==> config.mk <==
export PLATFORM = ihp-sg13g2
export DESIGN_NAME = instruction_fetch_unit
export DESIGN_NICKNAME = d
export VERILOG_FILES = /design/src/rtl/instruction_fetch_unit.sv
export SDC_FILE = /design/constraint.sdc
export NUM_CORES = 1
export LEC_CHECK = 0
export ABC_CLOCK_PERIOD_IN_PS = 2050
export BUFFER_PORTS_ARGS = -buffer_cell sg13g2_buf_2
export CORE_ASPECT_RATIO = 1.5
export CORE_MARGIN = 20
export CORE_UTILIZATION = 57
export DETAILED_ROUTE_END_ITERATION = 6
export PLACE_DENSITY_LB_ADDON = 0.1
export SLEW_MARGIN = 20
export SYNTH_ARGS = -nofsm -noshare
export SYNTH_HDL_FRONTEND = slang
export SYNTH_SLANG_ARGS = --single-unit
==> constraint.sdc <==
create_clock -name CLK -period 2.05 [get_ports CLK]
set_clock_uncertainty 0.2 [all_clocks]
set_input_delay 0.1025 -clock CLK [delete_from_list [all_inputs] [get_ports CLK]]
set_output_delay 0.1025 -clock CLK [all_outputs]
set_load 0.01 [all_outputs]
==> src/rtl/instruction_fetch_unit.sv <==
// rtl/instruction_fetch_unit.sv - instruction fetch with a 2-entry {pc, instruction} queue
module instruction_fetch_unit (
    input  logic        CLK,
    input  logic        RESET,
    input  logic        STALL,
    input  logic        BRANCH_TAKEN,
    input  logic [31:0] BRANCH_TARGET,
    output logic        IMEM_READ,
    output logic [31:0] IMEM_ADDRESS,
    input  logic [31:0] IMEM_READDATA,
    input  logic        IMEM_BUSYWAIT,
    output logic [31:0] PC_OUT,
    output logic [31:0] INSTRUCTION_OUT,
    output logic        BUSYWAIT
);

    typedef enum logic [1:0] {S_FETCH, S_HOLD, S_DISCARD} state_t;

    state_t      state_q, state_d;
    logic [31:0] pc_q, pc_d;
    logic [1:0]  count_q, count_d;
    logic [31:0] disc_addr_q, disc_addr_d;
    logic [31:0] head_pc_q, head_pc_d, head_instr_q, head_instr_d;
    logic [31:0] tail_pc_q, tail_pc_d, tail_instr_q, tail_instr_d;

    logic read_req, complete, enq, deq;

    always_comb begin
        state_d      = state_q;
        pc_d         = pc_q;
        count_d      = count_q;
        disc_addr_d  = disc_addr_q;
        head_pc_d    = head_pc_q;
        head_instr_d = head_instr_q;
        tail_pc_d    = tail_pc_q;
        tail_instr_d = tail_instr_q;

        read_req = (state_q == S_FETCH) || (state_q == S_DISCARD);
        complete = read_req && !IMEM_BUSYWAIT;
        deq      = (count_q != 2'd0) && !STALL && !BRANCH_TAKEN;
        enq      = (state_q == S_FETCH) && complete && !BRANCH_TAKEN;

        if (BRANCH_TAKEN) begin
            count_d = 2'd0;
            pc_d    = BRANCH_TARGET & 32'hFFFF_FFFC;
            // An unfinished read must still be waited out, but its data is dropped.
            if (state_q == S_FETCH && IMEM_BUSYWAIT) begin
                state_d     = S_DISCARD;
                disc_addr_d = pc_q;
            end else if (state_q == S_DISCARD && IMEM_BUSYWAIT) begin
                state_d = S_DISCARD;
            end else begin
                state_d = S_FETCH;
            end
        end else begin
            unique case ({enq, deq})
                2'b10: begin
                    if (count_q == 2'd0) begin
                        head_pc_d    = pc_q;
                        head_instr_d = IMEM_READDATA;
                    end else begin
                        tail_pc_d    = pc_q;
                        tail_instr_d = IMEM_READDATA;
                    end
                    count_d = count_q + 2'd1;
                end
                2'b01: begin
                    // Dequeuing the last entry leaves the head visible as the "last value".
                    if (count_q == 2'd2) begin
                        head_pc_d    = tail_pc_q;
                        head_instr_d = tail_instr_q;
                    end
                    count_d = count_q - 2'd1;
                end
                2'b11: begin
                    if (count_q == 2'd1) begin
                        head_pc_d    = pc_q;
                        head_instr_d = IMEM_READDATA;
                    end else begin
                        head_pc_d    = tail_pc_q;
                        head_instr_d = tail_instr_q;
                        tail_pc_d    = pc_q;
                        tail_instr_d = IMEM_READDATA;
                    end
                end
                default: ;
            endcase

            unique case (state_q)
                S_FETCH: begin
                    if (complete) begin
                        pc_d = pc_q + 32'd4;
                        if (count_d == 2'd2) state_d = S_HOLD;
                    end
                end
                S_HOLD: begin
                    if (deq) state_d = S_FETCH;
                end
                S_DISCARD: begin
                    if (complete) state_d = S_FETCH;
                end
                default: state_d = S_FETCH;
            endcase
        end
    end

    always_ff @(posedge CLK) begin
        if (RESET) begin
            state_q      <= S_FETCH;
            pc_q         <= 32'd0;
            count_q      <= 2'd0;
            disc_addr_q  <= 32'd0;
            head_pc_q    <= 32'hFFFF_FFFC;
            head_instr_q <= 32'd0;
            tail_pc_q    <= 32'd0;
            tail_instr_q <= 32'd0;
        end else begin
            state_q      <= state_d;
            pc_q         <= pc_d;
            count_q      <= count_d;
            disc_addr_q  <= disc_addr_d;
            head_pc_q    <= head_pc_d;
            head_instr_q <= head_instr_d;
            tail_pc_q    <= tail_pc_d;
            tail_instr_q <= tail_instr_d;
        end
    end

    assign IMEM_READ       = read_req && !RESET;
    assign IMEM_ADDRESS    = (state_q == S_DISCARD) ? disc_addr_q : pc_q;
    assign PC_OUT          = head_pc_q;
    assign INSTRUCTION_OUT = head_instr_q;
    assign BUSYWAIT        = (count_q == 2'd0);

endmodule

# --- Word-level counts from Yosys, hierarchy flattened ---
# Index checks and enable logic that the tools add are counted.
totals:
  register_bits: 196
classes:
  add_sub_neg: 3
  n_eq_ne: 16
  mux: 28
  bitwise_logic: 1
  n_reduce_logical: 27
op_table:
  columns: ["cell", "n"]
  rows:
  - ["32-bit 2-to-1 mux", 14]
  - ["32-bit one-hot mux with 3 select lines", 2]
  - ["32-bit one-hot mux with 2 select lines", 2]
  - ["32-bit by 3-bit adder with 32-bit output (second input constant)", 1]
  - ["2-bit 2-to-1 mux", 8]
  - ["4-bit AND reduction", 3]
  - ["2-bit == test (second input constant)", 5]
  - ["3-bit != test (second input constant)", 3]
  - ["1-bit logical AND", 8]
  - ["2-bit != test (second input constant)", 4]
  - ["2-bit nonzero test", 4]
  - ["2-bit by 1-bit == test with 1-bit output (second input constant)", 3]
  - ["2-bit one-hot mux with 3 select lines", 1]
  - ["2-bit AND reduction", 3]
  - ["1-bit logical NOT", 4]
  - ["2-bit logical NOT", 2]
  - ["2-bit one-hot mux with 2 select lines", 1]
  - ["3-bit by 2-bit != test with 1-bit output (second input constant)", 1]
  - ["3-bit nonzero test", 1]
  - ["2-bit by 1-bit adder with 2-bit output (second input constant)", 1]
  - ["2-bit OR reduction", 1]
  - ["2-bit by 1-bit subtractor with 2-bit output (second input constant)", 1]
  - ["1-bit logical OR", 1]
  - ["1-bit inverter", 1]

# --- Depth between registers and ports, before layout ---
# Gate-level depths: netlist (run 1).
depth:
  depth_word: 13
  ltp_mapped: 10

# --- Worst setup path after synthesis (run 1) ---
# OpenSTA, ideal clock, no wires.
synth_path:
  kind: "register to register"
  from: "reg pc_q[11]"
  to: "reg pc_q[30]"
  setup_time_ps: 121
  t_arrival_ps: 1187
  required_ps: 1729
  path_slack_ps: 542
  path_stages_with_launch: 8
  n_path_buf: 2
  synth_period_minus_slack_ps: 1508
  path_cell_list: "dfrbpq_1 -> buf_8 -> nand4_1 -> nor4_2 -> nand3_1 -> buf_4 -> or4_1 -> nand3_1"
synth_via:
  elab_chain_cells: 4
synth_lines:
  columns: ["item", "line", "text"]
  rows:
  - ["start, declared", "20", "logic [31:0] pc_q, pc_d;"]
  - ["start signal, assigned", "119", "pc_q <= pc_d;"]
  - ["32-bit by 3-bit adder with 32-bit output", "92", "pc_d = pc_q + 32'd4;"]
  - ["32-bit 2-to-1 mux", "91", "if (complete) begin"]
  - ["32-bit 2-to-1 mux", "89", "unique case (state_q)"]
  - ["32-bit 2-to-1 mux", "43", "if (BRANCH_TAKEN) begin"]
# No other way between the ends. The select of a mux whose other input is x is not followed.
# A chain may end at the register's enable or synchronous reset.

# --- Worst setup path after layout (run 1) ---
layout_path:
  from: "reg pc_q[5]"
  to: "reg pc_q[30]"
# Same word-level chain as after synthesis.

==> impl_results.md, run 1 <==
* Synth top cells by count: nand2_1, dfrbpq_1, a21oi_1, buf_1, o21ai_1
* Hold Path Sink: tail_instr_q[4]
* Setup violations, final at 0
* Multi-input gate area at just over 7000 µm²
* WP data required at about 2100 ps
* Fmax at 546.2 MHz
* Clock Path Buffers at 3
* Synth Cell Area at ~17000 µm²
* Ant. Diodes at 0
* Filler cells at about 1200
* CORE AREA at approximately 30000 µm²
* Final net count at between 1500 and 2000
* Pwr dens at 403.3 nW/µm²
* CTS Buf Count at a little under 50
* Synthesis-stage register bit count at between 150 and 200
* Critical path startpoint: pc_q[5]
* I/O Buffers at 160
* Number of global-route vias before repair at between 8000 and 9000
* DIE WIDTH at approximately 180 µm
* CTS Sinks at approximately 190
* Combinational group share of total power at 0.075
* Syn Area/Cell at 16.13 µm²
* RSZ-0062 raised after global routing: false
* Min-delay worst type: input pin to flop
* R2R cell count at 5
* Setup TNS at 0 ps
* Synth-to-Final Area Change at 32.84%
* WL Metal2 at roughly 21000 µm
* Metal3 WL at between 15000 and 20000 µm
* Number of placed I/O pins at between 150 and 200
* Clock Tree Root: buf_8
* Largest cells by area after synthesis: dfrbpq_1, nand2_1, a21oi_1
* FF-to-FF Start: pc_q[5]
* RePlAce Congestion at 0.5437
* Sw Pwr at 1.609 mW
* CP Capture Type: flop
* Slew HR at 0.8334
* Yosys top cell area share at 0.5282
* Hpwl dp at 28210 µm
* Synth Flop Type: dfrbpq_1
* Clk Latency, worst-skew pair at roughly 370 ps
* Initial Util at 0.5884
* Top-count cell post-synth: nand2_1
* Synth area leader: dfrbpq_1
* Detail Route Antenna Nets at 0
* Number of max-cap violations at 0
* Run status: finished, violations left
* Critical Path Fanout Max at 7
* # DRC at 0
* H-tree levels at 5
* CTS clock-pin slew for the worst setup and hold paths at 30 ps
* Leakage power at around 570 nW
* Die area at about 46000 µm²
* Register area share after synthesis at 0.5282
* # rows at between 50 and 60
* Final count of hold timing violations at 0
* R2r setup slk at between 200 and 250 ps
* Part of the cycle the worst path needs at 0.8930
* Post-Route WL at about 38000 µm
* Int Pwr at 7.732 mW
* CTS tree: done
* Initial antenna violation count at 0
* Sequential power share at 0.553
* VDD IR max at a little under 9 mV
* Vias per cell at 5.597
* Clock share of power at 0.372
* Post-CTS sizing at 0
* Share of cells above drive strength 1 at 0.1414
* Max-fanout violation count at 1
* Taps Inserted at 0
* Reg2reg end: pc_q[30]
* Crit path arrival time at between 1500 and 2000 ps
* Hold_ws at between 90 and 100 ps
* Largest net degree at the start of global routing at 17
* Nature of the critical path startpoint: flop
* YS warnings at 1
* WL/cell at 24.08 µm
* Placed cell area at about 20000 µm²
* First-pass GRT wire length at 58960 µm
* Metal4 routed WL at ~2000 µm
* Netlist cell types at 31
* Vert. Die Dim at between 200 and 300 µm
* Cell count after synthesis at ~1100
* Hold_sp: IMEM_READDATA[4]
* Failing checks: fanout limit
* Final Instance Area at roughly 23000 µm²
* Max Slew Vio Count at 0
* DR vias at 8826
* Gr usage total at 0.1082
* Hold path depth at 4
* Post-CTS Setup Repair Bufs at 0
* Final min period at 1831 ps
* Switching Fraction at 0.1723
* Initial drt markers at 495
* Drt first pass iters at 5
* WS Path Type: flop to flop
* Worst-margin pin slew at around 420 ps
* GRT overflow at 0
* Register area at a little over 9000 µm²
-- kinds of logic (layout without fill, tap and decap cells) --
group / Yosys count / in the layout / share of synthesized area
xor gates and xnor gates: 25 / 25 / 0.02081
DFF: 188 / 188 / 0.5282
buffers and inverters: 142 / 448 / 0.06421
AOI/OAI and AO/OA: 326 / 326 / 0.1826
muxes: 34 / 34 / 0.03538
other: 2 / 192 / 0.0008325
and+or+nand+nor: 364 / 364 / 0.1680
-- layout make-up --
cell class	count	share of cell area
Inverter	11	0.002585
Sequential cell	188	0.3976
Clock buffer	49	0.06493
Tie cell	192	0.06016
Clock inverter	4	0.0009399
Multi-Input combinational cell	749	0.3063
Timing Repair Buffer	384	0.1675
-- metrics by stage --
stage               total power [mW]  setup slack [ps]    util  instances
floorplan                      5.543             542.2       -       1271
global placement               5.778             244.2  0.6838       1440
detailed placement             5.792             201.6  0.6838       1440
CTS                            9.358             190.0  0.7816       1577
global route                   9.588             4.759  0.7816       1577
finish                         9.342             219.3  0.7816       1577
-- sequential cells by signal, summed over array words and instances, names as in the netlist --
signal and flops:
PC_OUT 30, state_q 2, tail_pc_q 30, count_q 2
tail_instr_q 32, INSTRUCTION_OUT 32, disc_addr_q 30, pc_q 30
-- power groups by stage --
stage	Sequential [mW]	Combinational, mW	Clock [mW]
6_report	5.16	0.704	3.48
5_1_grt	5.17	0.775	3.64
4_1_cts	5.16	0.695	3.50
3_5_place_dp	5.20	0.590	0
3_3_place_gp	5.20	0.582	0
2_1_floorplan	5.17	0.368	0
-- routing by layer --
metal,GRT usage,vias to the layer above,share of wire
Metal1,-,4618,-
Metal2,0.2951,3903,0.55
Metal3,0.1506,305,0.40
Metal4,0.004119,0,0.052
Metal5,0,-,0
-- critical path: stages (launching register included) --
cell and delay (ps):
dfrbpq_1 260, nand4_1 260, nor3_1 340, nand3_1 350
or4_1 260, nand3_1 40
-- what timing repair did --
item | in CTS | in global routing
hold buffers | 84 | 0
setup endpoints to repair | 0 | 3
endpoints found under the hold margin | 118 | 0
-- worst max-delay path by stage --
stage                          end  slack, ps  depth (start not counted)
after floorplan           pc_q[30]        540                          7
after global placement    pc_q[30]        240                          5
after detailed placement  pc_q[30]        200                          5
after CTS                 pc_q[30]        190                          5
after global routing      pc_q[28]          5                          5
final                     pc_q[30]        220                          5
-- placed cells by master, fill, tap and decap left out, types with 2 or more instances in the layout --
| cell | synthesis | final |
|---|---|---|
| buf_16 | 0 | 16 |
| tiehi | 1 | 188 |
| and2_1 | 36 | 36 |
| o21ai_1 | 87 | 87 |
| a21o_1 | 32 | 32 |
| xnor2_1 | 6 | 6 |
| and4_1 | 2 | 2 |
| nand4_1 | 12 | 12 |
| a21oi_1 | 145 | 145 |
| mux2_1 | 34 | 34 |
| or4_1 | 3 | 3 |
| dfrbpq_1 | 188 | 188 |
| buf_8 | 4 | 34 |
| nand3_1 | 18 | 18 |
| buf_1 | 106 | 128 |
| nor2b_1 | 5 | 5 |
| nor2_1 | 54 | 54 |
| xor2_1 | 19 | 19 |
| buf_2 | 20 | 170 |
| inv_1 | 11 | 15 |
| dlygate4sd3_1 | 0 | 84 |
| or3_1 | 2 | 2 |
| nor4_1 | 4 | 4 |
| and3_1 | 5 | 5 |
| or2_1 | 3 | 3 |
| nor3_1 | 9 | 9 |
| nand2_1 | 208 | 208 |
| tielo | 1 | 4 |
| a22oi_1 | 62 | 62 |
Note: power is estimated with default switching activity, not from simulation.
==> run 2, diff against run 1 <==
--- a/config.mk
+++ b/config.mk
@@ -6,12 +6,13 @@
 export NUM_CORES = 1
 export LEC_CHECK = 0
 export ABC_CLOCK_PERIOD_IN_PS = 2050
-export BUFFER_PORTS_ARGS = -buffer_cell sg13g2_buf_2
 export CORE_ASPECT_RATIO = 1.5
 export CORE_MARGIN = 20
-export CORE_UTILIZATION = 57
+export CORE_UTILIZATION = 60
+export CTS_CLUSTER_DIAMETER = 80
 export DETAILED_ROUTE_END_ITERATION = 6
-export PLACE_DENSITY_LB_ADDON = 0.1
+export DONT_BUFFER_PORTS = 1
+export PLACE_DENSITY = 0.76
 export SLEW_MARGIN = 20
 export SYNTH_ARGS = -nofsm -noshare
 export SYNTH_HDL_FRONTEND = slang
==> impl_results.md, run 2 (synthesis results as in run 1) <==
* Combinational group share of total power at 0.070
* Number of placed I/O pins at about 170
* # rows at 54
* WP data required at about 2100 ps
* Vert. Die Dim at about 250 µm
* Commonest non-fill, non-tap cells in the layout: dlygate4sd3_1, nand2_1, tiehi, dfrbpq_1, a21oi_1
* Setup violations, final at 5
* Metal3 WL at between 15000 and 20000 µm
* Critical path startpoint: pc_q[5]
* Final net count at 1623
* FF-to-FF Start: pc_q[5]
* Slew HR at 0.8616
* Synth-to-Final Area Change at 38.13%
* Post-layout util at 0.8507
* DIE WIDTH at 179.2 µm
* Final min period at approximately 2100 ps
* Failing checks: hold timing, fanout limit, setup timing
* WL/cell at a little over 30 µm
* Int Pwr at approximately 7.7 mW
* CTS Buf Count at 49
* Hold_ws at -38.95 ps
* Number of global-route vias before repair at between 9000 and 10000
* Clock share of power at 0.378
* Sequential power share at 0.552
* Total power at 9.424 mW
* Clock Path Buffers at 3
* Initial antenna violation count at 0
* CTS clock-pin slew for the worst setup and hold paths at about 30 ps
* Run status: finished, violations left
* # DRC at 0
* Crit path arrival time at 2140 ps
* CTS tree: done
* Final setup margin at -37.84 ps
* Clk Latency, worst-skew pair at 380 ps
* RePlAce Congestion at about 0.53
* Die area at between 40000 and 50000 µm²
* Max-fanout violation count at 1
* Most common cell after layout, fill and taps aside: dlygate4sd3_1
* Post-Route WL at roughly 48000 µm
* Number of max-cap violations at 0
* Final Instance Area at roughly 24000 µm²
* Metal4 routed WL at about 5300 µm
* Initial drt markers at 755
* I/O Buffers at 0
* DR vias at between 9000 and 10000
* Final count of hold timing violations at 63
* Part of the cycle the worst path needs at 1.018
* Placed cell area at 18610 µm²
* Sw Pwr at 1.700 mW
* WL Metal2 at ~25000 µm
* Initial Util at 0.6159
* Leakage power at 486.0 nW
* Min-delay worst type: input pin to flop
* Max Slew Vio Count at 0
* CORE AREA at between 20000 and 30000 µm²
* Nature of the critical path startpoint: flop
* RSZ-0062 raised after global routing: true
* First-pass GRT wire length at between 60000 and 70000 µm
* Largest net degree at the start of global routing at 96
* CTS Sinks at about 190
* H-tree levels at 5
* VDD IR max at 7.802 mV
* CP Capture Type: flop
* Pwr dens at just under 400 nW/µm²
* Clock Tree Root: buf_8
* Ant. Diodes at 0
* Fmax at about 480 MHz
* Drt first pass iters at 4
* Hold_sp: RESET
* Taps Inserted at 0
* GRT overflow at 0
* Top sig layer: Metal5
* Gr usage total at 0.1328
* Worst-margin pin slew at roughly 350 ps
* Switching Fraction at 0.1804
* Hpwl dp at roughly 27000 µm
* Detail Route Antenna Nets at 0
* Critical Path Fanout Max at 7
* WS Path Type: flop to flop
* Vias per cell at around 6.3
* Share of cells above drive strength 1 at 0.04756
[run 2: final cells by class]
class / count / area, µm²
Tie cell: 192 / 1393
Fill cell: 918 / 4228
Timing Repair Buffer: 363 / 4774
Multi-Input combinational cell: 749 / 7122
Clock buffer: 49 / 1504
Inverter: 11 / 59.88
Sequential cell: 188 / 9214
Clock inverter: 4 / 21.77
[run 2: power groups by stage]
stage	Sequential (mW)	Combinational, mW	Clock (mW)
floorplan	5.17	0.368	0
global placement	5.24	0.376	0
detailed placement	5.24	0.385	0
CTS	5.20	0.599	3.51
global route	5.22	0.709	3.70
finish	5.21	0.657	3.56
[run 2: worst max-delay path: stages (launching register included)]
cell	delay [ps]
dfrbpq_1	280
nand4_1	210
buf_2	140
nor3_1	110
buf_1	160
buf_2	140
nand3_1	90
xor2_1	130
a21oi_1	110
dlygate4sd3_1	400
[run 2: worst paths after layout]
path                           end  slack (ps)  cells after the start
setup / recovery          pc_q[20]         -40                      9
hold / removal             pc_q[8]         -40                      2
setup reg to reg          pc_q[20]         -40                      9
hold reg to reg   tail_instr_q[29]         110                      2
[run 2: repair_timing]
item,CTS,global route
hold buffers,230,0
setup endpoints to repair,0,59
hold endpoints to repair,188,0
setup buffers,0,12
gates resized for setup,0,17
[run 2: through the flow]
step | std cells | setup slack (ps) | setup TNS [ps]
finish | 1556 | -37.84 | -122.8
global route | 1556 | -151.8 | -771.6
CTS | 1537 | 17.17 | 0
detailed placement | 1254 | 281.9 | 0
global placement | 1254 | 327.0 | 0
floorplan | 1271 | 542.2 | 0
[run 2: metal layers]
metal | vias up | track usage
Metal2 | 4577 | 0.3659
Metal3 | 606 | 0.1713
Metal1 | 4591 | -
Metal4 | 6 | 0.01557
Metal5 | - | 0
